==> config.mk <==
export PLATFORM = ihp-sg13g2
export DESIGN_NAME = tail_light_monitor_flat
export DESIGN_NICKNAME = d
export VERILOG_FILES = /design/src/rtl/tail_light_monitor_if.sv /design/src/rtl/tail_light_monitor.sv /design/src/flat_wrapper.sv
export SDC_FILE = /design/constraint.sdc
export NUM_CORES = 1
export LEC_CHECK = 0
export BUFFER_PORTS_ARGS = -buffer_cell sg13g2_buf_2
export CORE_ASPECT_RATIO = 0.9
export CORE_MARGIN = 30
export CORE_UTILIZATION = 50
export CTS_CLUSTER_DIAMETER = 50
export DETAILED_ROUTE_END_ITERATION = 10
export GPL_TIMING_DRIVEN = 0
export PLACE_DENSITY = 0.72
export SLEW_MARGIN = 10
export SYNTH_ARGS = -nofsm -noshare
export SYNTH_HDL_FRONTEND = slang
export SYNTH_SLANG_ARGS = --single-unit
export TNS_END_PERCENT = 50
==> constraint.sdc <==
create_clock -name Clk -period 1.8 [get_ports Clk]
set_clock_uncertainty 0.05 [all_clocks]
set_input_delay 0.18 -clock Clk [delete_from_list [all_inputs] [get_ports Clk]]
set_output_delay 0.18 -clock Clk [all_outputs]
set_load 0.1 [all_outputs]
==> src/rtl/tail_light_monitor_if.sv <==
// Lamp bus from the tail-light sequencer plus the monitor's status outputs.
// master = sequencer/driver side, slave = monitor side.
interface tail_light_monitor_if #(
    parameter int CNT_W = 8
);
    logic [5:0]       lights;
    logic             step;
    logic             clr_err;
    logic             dir_left;
    logic             dir_right;
    logic [1:0]       phase;
    logic             sweep_done;
    logic             err;
    logic             err_sticky;
    logic [CNT_W-1:0] left_cnt;
    logic [CNT_W-1:0] right_cnt;
    logic [CNT_W-1:0] err_cnt;

    modport master (
        output lights, step, clr_err,
        input  dir_left, dir_right, phase, sweep_done, err, err_sticky,
               left_cnt, right_cnt, err_cnt
    );

    modport slave (
        input  lights, step, clr_err,
        output dir_left, dir_right, phase, sweep_done, err, err_sticky,
               left_cnt, right_cnt, err_cnt
    );
endinterface

==> src/rtl/tail_light_monitor.sv <==
// Tail-light sweep checker: follows the expected left/right lamp sequence on each
// step strobe, counts completed sweeps and flags sequence and glitch errors.
module tail_light_monitor #(
    parameter int CNT_W = 8
) (
    input  logic          Clk,
    input  logic          Reset_n,
    tail_light_monitor_if.slave bus
);

    localparam logic [5:0]       PAT_OFF = 6'b000000;
    localparam logic [5:0]       PAT_L1  = 6'b001000;
    localparam logic [5:0]       PAT_L2  = 6'b011000;
    localparam logic [5:0]       PAT_L3  = 6'b111000;
    localparam logic [5:0]       PAT_R1  = 6'b000100;
    localparam logic [5:0]       PAT_R2  = 6'b000110;
    localparam logic [5:0]       PAT_R3  = 6'b000111;
    localparam logic [CNT_W-1:0] CNT_MAX = {CNT_W{1'b1}};

    typedef enum logic [2:0] {
        IDLE = 3'd0,
        L1   = 3'd1,
        L2   = 3'd2,
        L3   = 3'd3,
        R1   = 3'd4,
        R2   = 3'd5,
        R3   = 3'd6
    } state_t;

    state_t           state, state_n;
    logic [5:0]       lights_q;
    logic             done_l, done_r, seq_err, glitch, err_n;
    logic             dir_left_n, dir_right_n;
    logic [1:0]       phase_n;

    logic             dir_left_r, dir_right_r, sweep_done_r, err_r, err_sticky_r;
    logic [1:0]       phase_r;
    logic [CNT_W-1:0] left_cnt_r, right_cnt_r, err_cnt_r;

    always_ff @(posedge Clk or negedge Reset_n) begin
        if (!Reset_n) begin
            state    <= IDLE;
            lights_q <= '0;
        end else begin
            state    <= state_n;
            lights_q <= bus.lights;
        end
    end

    // A mismatching pattern always drops back to IDLE; it is never taken as a new start.
    always_comb begin
        state_n = state;
        done_l  = 1'b0;
        done_r  = 1'b0;
        seq_err = 1'b0;
        glitch  = 1'b0;
        if (bus.step) begin
            unique case (state)
                IDLE: begin
                    if (bus.lights == PAT_L1)       state_n = L1;
                    else if (bus.lights == PAT_R1)  state_n = R1;
                    else if (bus.lights != PAT_OFF) seq_err = 1'b1;
                end
                L1: if (bus.lights == PAT_L2) state_n = L2;
                    else begin state_n = IDLE; seq_err = 1'b1; end
                L2: if (bus.lights == PAT_L3) state_n = L3;
                    else begin state_n = IDLE; seq_err = 1'b1; end
                L3: begin
                    state_n = IDLE;
                    if (bus.lights == PAT_OFF) done_l  = 1'b1;
                    else                       seq_err = 1'b1;
                end
                R1: if (bus.lights == PAT_R2) state_n = R2;
                    else begin state_n = IDLE; seq_err = 1'b1; end
                R2: if (bus.lights == PAT_R3) state_n = R3;
                    else begin state_n = IDLE; seq_err = 1'b1; end
                R3: begin
                    state_n = IDLE;
                    if (bus.lights == PAT_OFF) done_r  = 1'b1;
                    else                       seq_err = 1'b1;
                end
                default: begin
                    state_n = IDLE;
                    seq_err = 1'b1;
                end
            endcase
        end else if (bus.lights != lights_q) begin
            glitch = 1'b1;
        end
        err_n = seq_err | glitch;
    end

    always_comb begin
        dir_left_n  = 1'b0;
        dir_right_n = 1'b0;
        phase_n     = 2'd0;
        unique case (state_n)
            L1:      begin dir_left_n  = 1'b1; phase_n = 2'd1; end
            L2:      begin dir_left_n  = 1'b1; phase_n = 2'd2; end
            L3:      begin dir_left_n  = 1'b1; phase_n = 2'd3; end
            R1:      begin dir_right_n = 1'b1; phase_n = 2'd1; end
            R2:      begin dir_right_n = 1'b1; phase_n = 2'd2; end
            R3:      begin dir_right_n = 1'b1; phase_n = 2'd3; end
            default: ;
        endcase
    end

    // Status is registered from the next-state view so it lands the cycle after the strobe.
    always_ff @(posedge Clk or negedge Reset_n) begin
        if (!Reset_n) begin
            dir_left_r   <= 1'b0;
            dir_right_r  <= 1'b0;
            phase_r      <= 2'd0;
            sweep_done_r <= 1'b0;
            err_r        <= 1'b0;
            err_sticky_r <= 1'b0;
            left_cnt_r   <= '0;
            right_cnt_r  <= '0;
            err_cnt_r    <= '0;
        end else begin
            dir_left_r   <= dir_left_n;
            dir_right_r  <= dir_right_n;
            phase_r      <= phase_n;
            sweep_done_r <= done_l | done_r;
            err_r        <= err_n;
            if (done_l && left_cnt_r != CNT_MAX)
                left_cnt_r <= left_cnt_r + 1'b1;
            if (done_r && right_cnt_r != CNT_MAX)
                right_cnt_r <= right_cnt_r + 1'b1;
            // An error in the same cycle as a clear restarts the count at one.
            if (err_n) begin
                err_sticky_r <= 1'b1;
                if (bus.clr_err)               err_cnt_r <= {{(CNT_W-1){1'b0}}, 1'b1};
                else if (err_cnt_r != CNT_MAX) err_cnt_r <= err_cnt_r + 1'b1;
            end else if (bus.clr_err) begin
                err_sticky_r <= 1'b0;
                err_cnt_r    <= '0;
            end
        end
    end

    assign bus.dir_left   = dir_left_r;
    assign bus.dir_right  = dir_right_r;
    assign bus.phase      = phase_r;
    assign bus.sweep_done = sweep_done_r;
    assign bus.err        = err_r;
    assign bus.err_sticky = err_sticky_r;
    assign bus.left_cnt   = left_cnt_r;
    assign bus.right_cnt  = right_cnt_r;
    assign bus.err_cnt    = err_cnt_r;

endmodule

==> src/flat_wrapper.sv <==
// flat-port wrapper written by rule: the top's interface ports become plain ports
module tail_light_monitor_flat 
#(
    parameter int CNT_W = 8
)
  (Clk, Reset_n, bus_lights, bus_step, bus_clr_err, bus_dir_left, bus_dir_right, bus_phase, bus_sweep_done, bus_err, bus_err_sticky, bus_left_cnt, bus_right_cnt, bus_err_cnt);
  tail_light_monitor_if #(.CNT_W(CNT_W)) bus_i ();
  input  logic Clk;
  input  logic Reset_n;
  input wire logic [$bits(bus_i.lights)-1:0] bus_lights;
  input wire logic [$bits(bus_i.step)-1:0] bus_step;
  input wire logic [$bits(bus_i.clr_err)-1:0] bus_clr_err;
  output wire logic [$bits(bus_i.dir_left)-1:0] bus_dir_left;
  output wire logic [$bits(bus_i.dir_right)-1:0] bus_dir_right;
  output wire logic [$bits(bus_i.phase)-1:0] bus_phase;
  output wire logic [$bits(bus_i.sweep_done)-1:0] bus_sweep_done;
  output wire logic [$bits(bus_i.err)-1:0] bus_err;
  output wire logic [$bits(bus_i.err_sticky)-1:0] bus_err_sticky;
  output wire logic [$bits(bus_i.left_cnt)-1:0] bus_left_cnt;
  output wire logic [$bits(bus_i.right_cnt)-1:0] bus_right_cnt;
  output wire logic [$bits(bus_i.err_cnt)-1:0] bus_err_cnt;
  assign bus_i.lights = bus_lights;
  assign bus_i.step = bus_step;
  assign bus_i.clr_err = bus_clr_err;
  assign bus_dir_left = bus_i.dir_left;
  assign bus_dir_right = bus_i.dir_right;
  assign bus_phase = bus_i.phase;
  assign bus_sweep_done = bus_i.sweep_done;
  assign bus_err = bus_i.err;
  assign bus_err_sticky = bus_i.err_sticky;
  assign bus_left_cnt = bus_i.left_cnt;
  assign bus_right_cnt = bus_i.right_cnt;
  assign bus_err_cnt = bus_i.err_cnt;
  tail_light_monitor #(.CNT_W(CNT_W)) u_core (.Clk(Clk), .Reset_n(Reset_n), .bus(bus_i));
endmodule
==> ihp-sg13g2_excerpts/config.mk <==
# Excerpt of ihp-sg13g2/config.mk
# A value set with ?= is a default, which the design's own settings replace.
export DONT_USE_CELLS += \
sg13g2_lgcp_1 \
sg13g2_sighold \
sg13g2_slgcp_1 \
sg13g2_dfrbp_2
export IO_PLACER_V ?= Metal2
export IO_PLACER_H ?= Metal3
export CORE_MARGIN ?= 17.5
export PLACE_DENSITY ?= 0.65
export MIN_ROUTING_LAYER    ?= Metal2
export MAX_ROUTING_LAYER    ?= Metal5
==> ihp-sg13g2_excerpts/tech.lef <==
# Excerpt of ihp-sg13g2/lef/sg13g2_tech.lef
LAYER Metal2
  TYPE ROUTING ;
  DIRECTION VERTICAL ;
  PITCH 0.48 ;
  WIDTH 0.20 ;
END Metal2
LAYER Metal3
  TYPE ROUTING ;
  DIRECTION HORIZONTAL ;
  PITCH 0.42 ;
  WIDTH 0.20 ;
END Metal3
LAYER Metal4
  TYPE ROUTING ;
  DIRECTION VERTICAL ;
  PITCH 0.48 ;
  WIDTH 0.20 ;
END Metal4
LAYER Metal5
  TYPE ROUTING ;
  DIRECTION HORIZONTAL ;
  PITCH 0.42 ;
  WIDTH 0.20 ;
END Metal5
# Excerpt of ihp-sg13g2/lef/sg13g2_stdcell.lef
SITE CoreSite
  CLASS CORE ;
  SIZE 0.48 BY 3.78 ;
END CoreSite
==> ihp-sg13g2_excerpts/setRC.tcl <==
# Excerpt of ihp-sg13g2/setRC.tcl
# kohm/um and pF/um, for estimates until the routed wires are extracted.
set_layer_rc -layer Metal2 -resistance 2.53519E-03 -capacitance 1.69121E-04
set_layer_rc -layer Metal3 -resistance 1.54329E-03 -capacitance 1.82832E-04
set_layer_rc -layer Metal4 -resistance 6.31424E-04 -capacitance 1.66454E-04
set_layer_rc -layer Metal5 -resistance 6.84051E-04 -capacitance 8.57431E-05
set_wire_rc -signal -resistance 2.07259E-03 -capacitance 1.73072E-04
set_wire_rc -clock -resistance 2.48603E-03 -capacitance 1.44812E-04
==> ihp-sg13g2_excerpts/cells.lib <==
/* Excerpt of the cell library that the flow read, with its values unchanged. Cells: for some kinds
   of gate, the type with the most total area after synthesis of run 1. Some cells of the worst
   setup path after layout of run 1 are included. Delay tables are given for some arcs of that path,
   cut to the rows and columns near its slews and loads. Of an arc's conditions, only those that set
   its delay on the path are kept. The other tables are samples, cut to their first index points.
   Other cells, attributes and tables are omitted. */
/* ihp-sg13g2/lib/sg13g2_stdcell_typ_1p20V_25C.lib */
library (sg13g2_stdcell_typ_1p20V_25C) {
  delay_model : table_lookup;
  capacitive_load_unit (1,pf);
  leakage_power_unit : "1pW";
  time_unit : "1ns";
  voltage_unit : "1V";
  nom_temperature : 25;
  nom_voltage : 1.2;
  operating_conditions (sg13g2_stdcell_typ_1p20V_25C) {
    process : 1;
    temperature : 25;
    voltage : 1.2;
  }
  lu_table_template (TIMING_DELAY_7x7ds1) {
    variable_1 : input_net_transition;
    variable_2 : total_output_net_capacitance;
  }
  power_lut_template (passive_POWER_7x1ds1) {
    variable_1 : input_transition_time;
  }
  cell (sg13g2_a221oi_1) {
    area : 14.5152;
    pin (Y) {
      direction : "output";
      function : "!((A1*A2)+(B1*B2)+C1)";
      max_capacitance : 0.3;
      timing () {
        related_pin : "A1";
        timing_sense : negative_unate;
        timing_type : combinational;
        when : "(A2 * !B1 * !B2 * !C1)";
        cell_fall (TIMING_DELAY_7x7ds1) {
          index_1 ("0.0186, 0.0966");
          index_2 ("0.001, 0.0234, 0.039");
          values ( \
            "0.0513112, 0.151401, 0.216943", \
            "0.0874307, 0.193523, 0.25923" \
          );
        }
      }
    }
    pin (A1) {
      direction : "input";
      capacitance : 0.00296655;
      rise_capacitance : 0.00294125;
      fall_capacitance : 0.00299185;
    }
    pin (A2) {
      direction : "input";
      capacitance : 0.00300247;
      rise_capacitance : 0.00305076;
      fall_capacitance : 0.00295419;
    }
    pin (B1) {
      direction : "input";
      capacitance : 0.00292453;
      rise_capacitance : 0.00291621;
      fall_capacitance : 0.00293285;
    }
    pin (B2) {
      direction : "input";
      capacitance : 0.00302059;
      rise_capacitance : 0.00308525;
      fall_capacitance : 0.00295594;
    }
    pin (C1) {
      direction : "input";
      capacitance : 0.0028559;
      rise_capacitance : 0.00293337;
      fall_capacitance : 0.00277843;
    }
  }
  cell (sg13g2_buf_1) {
    area : 7.2576;
    pin (X) {
      direction : "output";
      function : "A";
      max_capacitance : 0.3;
      timing () {
        related_pin : "A";
        timing_sense : positive_unate;
        timing_type : combinational;
        cell_rise (TIMING_DELAY_7x7ds1) {
          index_1 ("0.0186, 0.0966, 0.174");
          index_2 ("0.001, 0.0234, 0.039");
          values ( \
            "0.0497009, 0.115315, 0.158891", \
            "0.0829743, 0.149228, 0.192875", \
            "0.103788, 0.170779, 0.214343" \
          );
        }
      }
    }
    pin (A) {
      direction : "input";
      capacitance : 0.00226339;
      rise_capacitance : 0.00229273;
      fall_capacitance : 0.00223405;
    }
  }
  cell (sg13g2_dfrbpq_1) {
    area : 48.9888;
    cell_leakage_power : 510.516;
    pin (Q) {
      direction : "output";
      function : "IQ";
      max_capacitance : 0.3;
      timing () {
        related_pin : "CLK";
        timing_sense : non_unate;
        timing_type : rising_edge;
        cell_rise (TIMING_DELAY_7x7ds1) {
          index_1 ("0.0186, 0.0966");
          index_2 ("0.001, 0.0234");
          values ( \
            "0.156312, 0.221556", \
            "0.193883, 0.259702" \
          );
        }
      }
    }
    pin (CLK) {
      direction : "input";
      capacitance : 0.00276968;
      rise_capacitance : 0.00296935;
      fall_capacitance : 0.00253673;
      internal_power () {
        rise_power (passive_POWER_7x1ds1) {
          index_1 ("0.0186, 0.0966");
          values ( \
            "0.0110468, 0.0106605" \
          );
        }
      }
    }
    pin (D) {
      direction : "input";
      capacitance : 0.00141962;
      rise_capacitance : 0.00140953;
      fall_capacitance : 0.00142972;
    }
    pin (RESET_B) {
      direction : "input";
      capacitance : 0.00508666;
      rise_capacitance : 0.00509659;
      fall_capacitance : 0.00507838;
    }
    ff (IQ,IQN) {
      clear : "RESET_B'";
      clocked_on : "CLK";
      next_state : "D";
    }
  }
  cell (sg13g2_nand3_1) {
    area : 9.072;
    cell_leakage_power : 87.1848;
    pin (Y) {
      direction : "output";
      function : "!(A*B*C)";
      max_capacitance : 0.3;
      timing () {
        related_pin : "C";
        timing_sense : negative_unate;
        timing_type : combinational;
        cell_fall (TIMING_DELAY_7x7ds1) {
          index_1 ("0.0966, 0.174");
          index_2 ("0.001, 0.0234, 0.039");
          values ( \
            "0.0828929, 0.223763, 0.317191", \
            "0.099889, 0.250183, 0.344842" \
          );
        }
      }
    }
    pin (A) {
      direction : "input";
      capacitance : 0.00287977;
      rise_capacitance : 0.00291574;
      fall_capacitance : 0.0028438;
    }
    pin (B) {
      direction : "input";
      capacitance : 0.00300949;
      rise_capacitance : 0.00311491;
      fall_capacitance : 0.00290407;
    }
    pin (C) {
      direction : "input";
      capacitance : 0.00297917;
      rise_capacitance : 0.00310025;
      fall_capacitance : 0.00285809;
    }
  }
  cell (sg13g2_or3_1) {
    area : 12.7008;
    pin (X) {
      direction : "output";
      function : "(A+B+C)";
      max_capacitance : 0.3;
      timing () {
        related_pin : "B";
        timing_sense : positive_unate;
        timing_type : combinational;
        cell_rise (TIMING_DELAY_7x7ds1) {
          index_1 ("0.0966, 0.174, 0.3294");
          index_2 ("0.001, 0.0234, 0.039");
          values ( \
            "0.100845, 0.168181, 0.211721", \
            "0.126526, 0.195142, 0.23864", \
            "0.163857, 0.234807, 0.278529" \
          );
        }
      }
    }
    pin (A) {
      direction : "input";
      capacitance : 0.00259423;
      rise_capacitance : 0.00260481;
      fall_capacitance : 0.00258366;
    }
    pin (B) {
      direction : "input";
      capacitance : 0.00252763;
      rise_capacitance : 0.00256438;
      fall_capacitance : 0.00249088;
    }
    pin (C) {
      direction : "input";
      capacitance : 0.00240308;
      rise_capacitance : 0.00249939;
      fall_capacitance : 0.00230678;
    }
  }
  cell (sg13g2_xnor2_1) {
    area : 14.5152;
    cell_leakage_power : 194.767;
    pin (Y) {
      direction : "output";
      function : "!(A^B)";
      max_capacitance : 0.3;
    }
    pin (A) {
      direction : "input";
      capacitance : 0.00562179;
      rise_capacitance : 0.00565498;
      fall_capacitance : 0.0055886;
    }
    pin (B) {
      direction : "input";
      capacitance : 0.00508831;
      rise_capacitance : 0.00510961;
      fall_capacitance : 0.00506701;
    }
  }
}
# Cells and area after synthesis of run 1, for the excerpt's cell types
# synth_cell_usage
cell_type,n,area_um2
dfrbpq_1,40,1959.6
xnor2_1,11,159.7
nand3_1,15,136.1
a221oi_1,4,58.1
buf_1,3,21.8
or3_1,1,12.7
types not in the excerpt (23),134,1329.9
all cells,208,3677.8

# Worst setup path after layout of run 1, arc by arc
# With extracted wires. A load is pins plus wire; the timer also models wire resistance, so a delay can differ from the table's value at that load.
# layout_path_start
path_kind,flip-flop to flip-flop
launch_clk_at_ns,0.2250
# layout_arcs
cell_type,pins,edge_in_out,wire_delay_in_ns,input_transition_ns,fanout,load_pF,arc_delay_ns
dfrbpq_1,CLK -> Q,rise -> rise,0.0000,0.0400,1,0.0029,0.1722
buf_1,A -> X,rise -> rise,0.0000,0.0240,2,0.0070,0.0695
buf_1,A -> X,rise -> rise,0.0001,0.0374,8,0.0360,0.1584
nand3_1,C -> Y,rise -> fall,0.0006,0.1520,1,0.0034,0.1108
nor4_1,D -> Y,fall -> rise,0.0000,0.0743,3,0.0132,0.2359
or3_1,B -> X,rise -> rise,0.0002,0.2715,1,0.0051,0.1627
a221oi_1,A1 -> Y,rise -> fall,0.0000,0.0394,4,0.0189,0.1422
or2_1,A -> X,fall -> fall,0.0001,0.1489,1,0.0032,0.1424
buf_1,A -> X,fall -> fall,0.0000,0.0316,5,0.0218,0.1093
a221oi_1,B2 -> Y,fall -> rise,0.0002,0.0754,1,0.0027,0.1436
# layout_path_end
t_arrival_ns,1.6734
required_ns,1.8371
setup_slack_ns,0.1637

==> results of run 1 <==
power by group through the flow:
stage               Clock (mW)  Combinational [mW]  Sequential [mW]
floorplan                    0               0.122             1.41
global placement             0               0.331             1.29
detailed placement           0               0.343             1.29
CTS                      0.386               0.344             1.27
global route             0.417               0.370             1.28
finish                   0.372               0.347             1.27
synthesized netlist by cell type (5+ instances only):
| cell | number |
|---|---|
| dfrbpq_1 | 40 |
| nand2_1 | 15 |
| nand3_1 | 15 |
| a21oi_1 | 14 |
| nor2_1 | 13 |
| inv_1 | 11 |
| xnor2_1 | 11 |
| xor2_1 | 11 |
| nor4_1 | 9 |
| a21o_1 | 7 |
| nor2b_1 | 7 |
| nor3_1 | 7 |
| o21ai_1 | 7 |
| and2_1 | 5 |
| mux2_1 | 5 |
| nand2b_1 | 5 |
timing repair:
| action | in CTS | in global routing |
|---|---|---|
| setup endpoints to repair | 0 | 1 |
| setup buffers | 0 | 2 |
| resized for setup | 0 | 0 |
routing by layer:
| metal | share of wire, % | up-vias | track usage [%] | routed length (um) |
|---|---|---|---|---|
| Metal5 | 0 | - | 0 | 0 |
| Metal4 | 3.0 | 0 | 0 | 203 |
| Metal3 | 46 | 45 | 7.66 | 3160 |
| Metal2 | 51 | 705 | 11.2 | 3480 |
| Metal1 | - | 883 | - | - |
sequential cells by signal, indices dropped and copies added (netlist names):
name	count
u_core.bus.sweep_done	1
u_core.state	3
u_core.bus.right_cnt	8
u_core.bus.dir_left	1
u_core.bus.dir_right	1
u_core.bus.err	1
u_core.bus.err_cnt	8
u_core.bus.err_sticky	1
u_core.bus.phase	2
u_core.lights_q	6
u_core.bus.left_cnt	8
worst max-delay path: cells and delay by family, from the launching register on:
kind	cells	cell delay, ps
compound gates	2	280
buf+inv	3	340
flops	1	170
simple gates	4	650
stage by stage:
stage	hold WS [ps]	instances	power [mW]	worst slack, ps
floorplan	162	208	1.53	364
global route	4.05	269	2.06	40.8
detailed placement	235	258	1.63	22.5
global placement	231	248	1.62	41.3
CTS	19.1	267	2.00	136
finish	32.1	269	1.99	164
cell usage in the layout, fill, tap and decap left out, drive strengths merged, types with 3 or more instances in the layout:
master and instances:
buf 65, dfrbpq 40, nand2 15, nand3 15, a21oi 14, nor2 13
inv 11, xnor2 11, xor2 11, nor4 10, nor3 8, nor2b 8
o21ai 7, a21o 7, nand2b 5, and2 5, mux2 5, or2 4
a221oi 4, and3 3, nand4 3
worst min-delay path by stage:
| stage | endpoint | slack, ps | depth (start not counted) |
|---|---|---|---|
| CTS | u_core.lights_q[5] | 20 | 1 |
| global placement | u_core.bus.right_cnt[2] | 230 | 1 |
| detailed placement | u_core.bus.left_cnt[2] | 240 | 1 |
| global route | u_core.lights_q[5] | 4 | 1 |
| finish | u_core.lights_q[5] | 30 | 1 |
| floorplan | u_core.lights_q[0] | 160 | 0 |
layout make-up:
cell class                 instances  share of cell area, %
multi-input combinational        153                   38.2
timing repair buffer              52                   10.6
sequential                        40                   46.0
inverter                          11                   1.41
clock buffer                       9                   3.07
buffer                             4                  0.724
logic make-up (layout without fill, tap and decap cells):
group                     Yosys count  count (layout)  share of synthesized area, %
muxes                               5               5                          2.47
buffers and inverters              15              76                          2.47
and+or+nand+nor                    93              93                          23.6
DFF                                40              40                          53.3
xor gates and xnor gates           22              22                          8.68
AOI/OAI and AO/OA                  33              33                          9.47
==> flow_summary.yaml, run 1 <==
run_status:
  run_status: "complete, no violations"
timing:
  finalSetupViolCount: 0
  tns_ps: 0
  worst_pin_slew_ps: 365
  drv_fanout: 0
  drv_slew: 0
  max_freq_ghz: 0.611
  slew_headroom_pct: 85.5
  rsz0062_at_grt: "false"
  min_period_over_period_pct: 90.9
  hold_viol: 0
  period_needed_ps: 1640
pwr:
  p_int_mw: 1.54
  max-vdd-ir-drop_uv: 3000
  p_switching_mw: 0.457
  p_leak_nw: 195
  pwr-share-clk_pct: 18.7
  p_seq_share_pct: 63.9
  p_comb_share_pct: 17.4
  powerDensity_mw_per_mm2: 468
  switching_share_pct: 22.9
die:
  die_w_um: 150
  nWellTaps: 0
  num_io_pins: 41
  design.core.area_mm2: 0.00713
  rows: 21
  initial_core_util_pct: 51.6
  die_area_mm2: 0.0213
  die_h_um: 141
final_layout:
  final_cell_area_mm2: 0.00426
  n_antenna_cell: 0
  syn_to_final_growth_pct: 15.8
  multiInputGateArea_mm2: 0.00163
  n_fill_cell: 400
  drive_gt1_share_pct: 19.7
  finalNetCount: 281
  regArea_mm2: 0.00196
  fin_util_pct: 59.8
critical_path:
  r2r_end: "u_core.bus.err_cnt[6]"
  start_kind: "flip-flop"
  path_cells: "buf_1 > buf_1 > nand3_1 > nor4_1 > or3_1 > a221oi_1 > or2_1 > buf_1 > a221oi_1"
  startpoint: "u_core.state[2]"
  crit_type: "reg2reg"
  rr_startpoint: "u_core.state[2]"
  cp.arrival_ps: 1670
  critPathMaxFanout: 8
  critPathCapture: "u_core.bus.err_cnt[6]"
  critPathCaptureType: "flip-flop"
  crit_path_top_delay_cell: "nor4_1"
  cp.required_ps: 1840
  crit_path_frequent_cell: "buf_1"
  r2r_slack_ps: 160
  slowest_delay_ps: 240
  worstRegToRegCells: 9
detailed_routing:
  vias: 1633
  firstDrtPassIters: 4
  drt-wirelength-per-cell_um: 25.4
  drcViolationCount: 0
  drtIter0Drc: 84
  ant_nets: 0
  routed_wl_um: 6840
  viasPerCell: 6.07
yosys:
  synth_area_leader_cell: "dfrbpq_1"
  syn-num-nets: 218
  synth.distinct_cells: 29
  synth_top_area_share_pct: 53.3
  ys_ff_latch: 40
  yosys_warnings: 1
  syn_area_mm2: 0.00368
  avgSynthCellArea_um2: 17.7
  yosysSeqAreaShare_pct: 53.3
  synth_ff_type: "dfrbpq_1"
  synth.area.top_cells: "dfrbpq_1 53%, xnor2_1 4.3%, xor2_1 4.3%"
  syn_inst: 208
clocking:
  h-tree-depth: 3
  worstSkewPairLatency_ps: 230
  cts_tree: "built"
  root_buffer: "buf_4"
  clock-sinks: 40
  cts_buffers: 9
  hold_buffers: 0
  clk_path_buf_depth: 2
  path_clk_slew_ps: 40
global_routing:
  gr-total-overflow: 0
  grt_max_degree: 9
  antenna_found_initial: 0
  grt_pass1_wl_um: 10700
  grt_pass1_vias: 1711
  track_usage_pct: 4.63
worst_hold_path:
  hold_path.class: "in2reg"
  hp-start: "bus_lights[5]"
placement:
  gp_congestion: 0.493
  place_area_mm2: 0.00411
  port_buffers: 40
  dp_hpwl_um: 5290
run:
  maxCapViolations: 0
(Power assumes the default switching activity.)
==> inputs of run 2 (changes only) <==
==> constraint.sdc (replaced) <==
create_clock -name Clk -period 1.8 [get_ports Clk]
set_clock_uncertainty 0.05 [all_clocks]
set_input_delay 0.45 -clock Clk [delete_from_list [all_inputs] [get_ports Clk]]
set_output_delay 0.45 -clock Clk [all_outputs]
set_load 0.1 [all_outputs]
==> flow_summary.yaml, run 2 (same netlist as run 1, synthesis figures left out) <==
global_routing:
  track_usage_pct: 4.66
  antenna_found_initial: 0
  gr-total-overflow: 0
  grt_max_degree: 9
  grt_pass1_wl_um: 10800
  grt_pass1_vias: 1714
pwr:
  p_leak_nw: 192
  max-vdd-ir-drop_uv: 3000
  powerDensity_mw_per_mm2: 465
detailed_routing:
  viasPerCell: 6.04
  drcViolationCount: 0
  vias: 1638
  firstDrtPassIters: 4
  ant_nets: 0
  routed_wl_um: 6880
  drt-wirelength-per-cell_um: 25.4
  drtIter0Drc: 91
final_layout:
  fin_cells: 271
  final_cell_mix: "41 x buf_2, 40 x dfrbpq_1, 16 x buf_1"
  final_common_cell: "buf_2"
  n_antenna_cell: 0
  drive_gt1_share_pct: 20.3
  finalNetCount: 283
  n_fill_cell: 402
  syn_to_final_growth_pct: 16.7
timing:
  drv_fanout: 0
  max_freq_ghz: 0.581
  slew_headroom_pct: 87.9
  rsz0062_at_grt: "false"
  min_period_over_period_pct: 95.7
  period_needed_ps: 1720
  drv_slew: 0
  worst_pin_slew_ps: 302
  finalSetupViolCount: 0
  tns_ps: 0
  hold_viol: 0
critical_path:
  crit_path_top_delay_cell: "a221oi_1"
  crit_type: "in2reg"
  cp.arrival_ps: 1790
  path_cells: "buf_2 > buf_1 > or2_1 > nor4_2 > or3_1 > a221oi_1 > or2_1 > buf_1 > mux2_1"
  critPathCaptureType: "flip-flop"
  critPathMaxFanout: 8
  cp.required_ps: 1870
  slowest_delay_ps: 280
  start_kind: "input port"
die:
  die_area_mm2: 0.0213
  die_w_um: 150
  die_h_um: 141
  rows: 21
  num_io_pins: 41
  initial_core_util_pct: 51.6
  design.core.area_mm2: 0.00713
  nWellTaps: 0
placement:
  port_buffers: 40
  dp_hpwl_um: 5290
  dp_cells: 258
  gp_congestion: 0.493
clocking:
  worstSkewPairLatency_ps: 230
  clk_path_buf_depth: 2
  cts_buffers: 9
  clock-sinks: 40
  path_clk_slew_ps: 40
  hold_buffers: 0
  root_buffer: "buf_4"
  cts_tree: "built"
  h-tree-depth: 3
worst_hold_path:
  hold_path.class: "reg2reg"
run_status:
  run_status: "complete, no violations"
run:
  maxCapViolations: 0
## run 2: cell types whose count changed in the layout (fill, tap and decap cells not counted), sizes merged
cell  previous run  this run
buf             65        67
## run 2: cell type report
type                            count  area [um2]  area share, %
Sequential cell                    40        1960           45.7
Inverter                           11        59.9           1.40
Multi-Input combinational cell    153        1640           38.2
Buffer                              4        30.8          0.719
Clock buffer                        9         131           3.04
Timing Repair Buffer               54         472           11.0
## run 2: what timing repair did
action	in CTS	in global routing
gates resized for setup	0	1
setup buffers	2	2
pin swaps	1	1
endpoints found under the setup margin	1	3
gates cloned	0	0
## run 2: through the flow
stage | power (mW) | area [um2] | hold slack, ps | setup WS [ps] | utilization [%]
4_1_cts | 2.00 | 4270 | 248 | 28.3 | 59.9
3_3_place_gp | 1.62 | 4040 | 231 | -229 | 56.7
3_5_place_dp | 1.63 | 4110 | 235 | -248 | 57.7
2_1_floorplan | 1.53 | 3680 | 330 | 96.2 | -
5_1_grt | 2.06 | 4290 | 259 | 22.2 | 60.2
6_report | 1.99 | 4290 | 244 | 78.0 | 60.2
## run 2: path summary, 6_finish.rpt
| path | startpoint | endpoint | slack (ps) | cells past startpoint |
|---|---|---|---|---|
| setup / recovery | bus_lights[1] | u_core.bus.err_cnt[0] | 80 | 9 |
| hold / removal | u_core.bus.left_cnt[2] | u_core.bus.left_cnt[2] | 240 | 1 |
| setup reg to reg | u_core.state[2] | u_core.bus.err_cnt[6] | 140 | 9 |
| hold reg to reg | u_core.bus.left_cnt[2] | u_core.bus.left_cnt[2] | 240 | 1 |
| max in group asynchronous | Reset_n | u_core.bus.err | 650 | 4 |
| min in group asynchronous | Reset_n | u_core.lights_q[4] | 480 | 2 |
## run 2: metal layers
layer / vias up / global-route usage [%] / wire length [um]
Metal4: 0 / 0 / 203
Metal1: 888 / - / -
Metal3: 34 / 7.71 / 3200
Metal5: - / 0 / 0
Metal2: 716 / 11.3 / 3480
## run 2: power by group
part | switching (mW) | internal (mW)
combinational | 0.252 | 0.0966
clock | 0.189 | 0.183
sequential | 0.0178 | 1.26
## run 2: worst max-delay path, delay by kind of cell
family / cells / cell delay, ps
simple gates: 4 / 550
buf+inv: 3 / 340
compound gates: 1 / 280
mux: 1 / 180
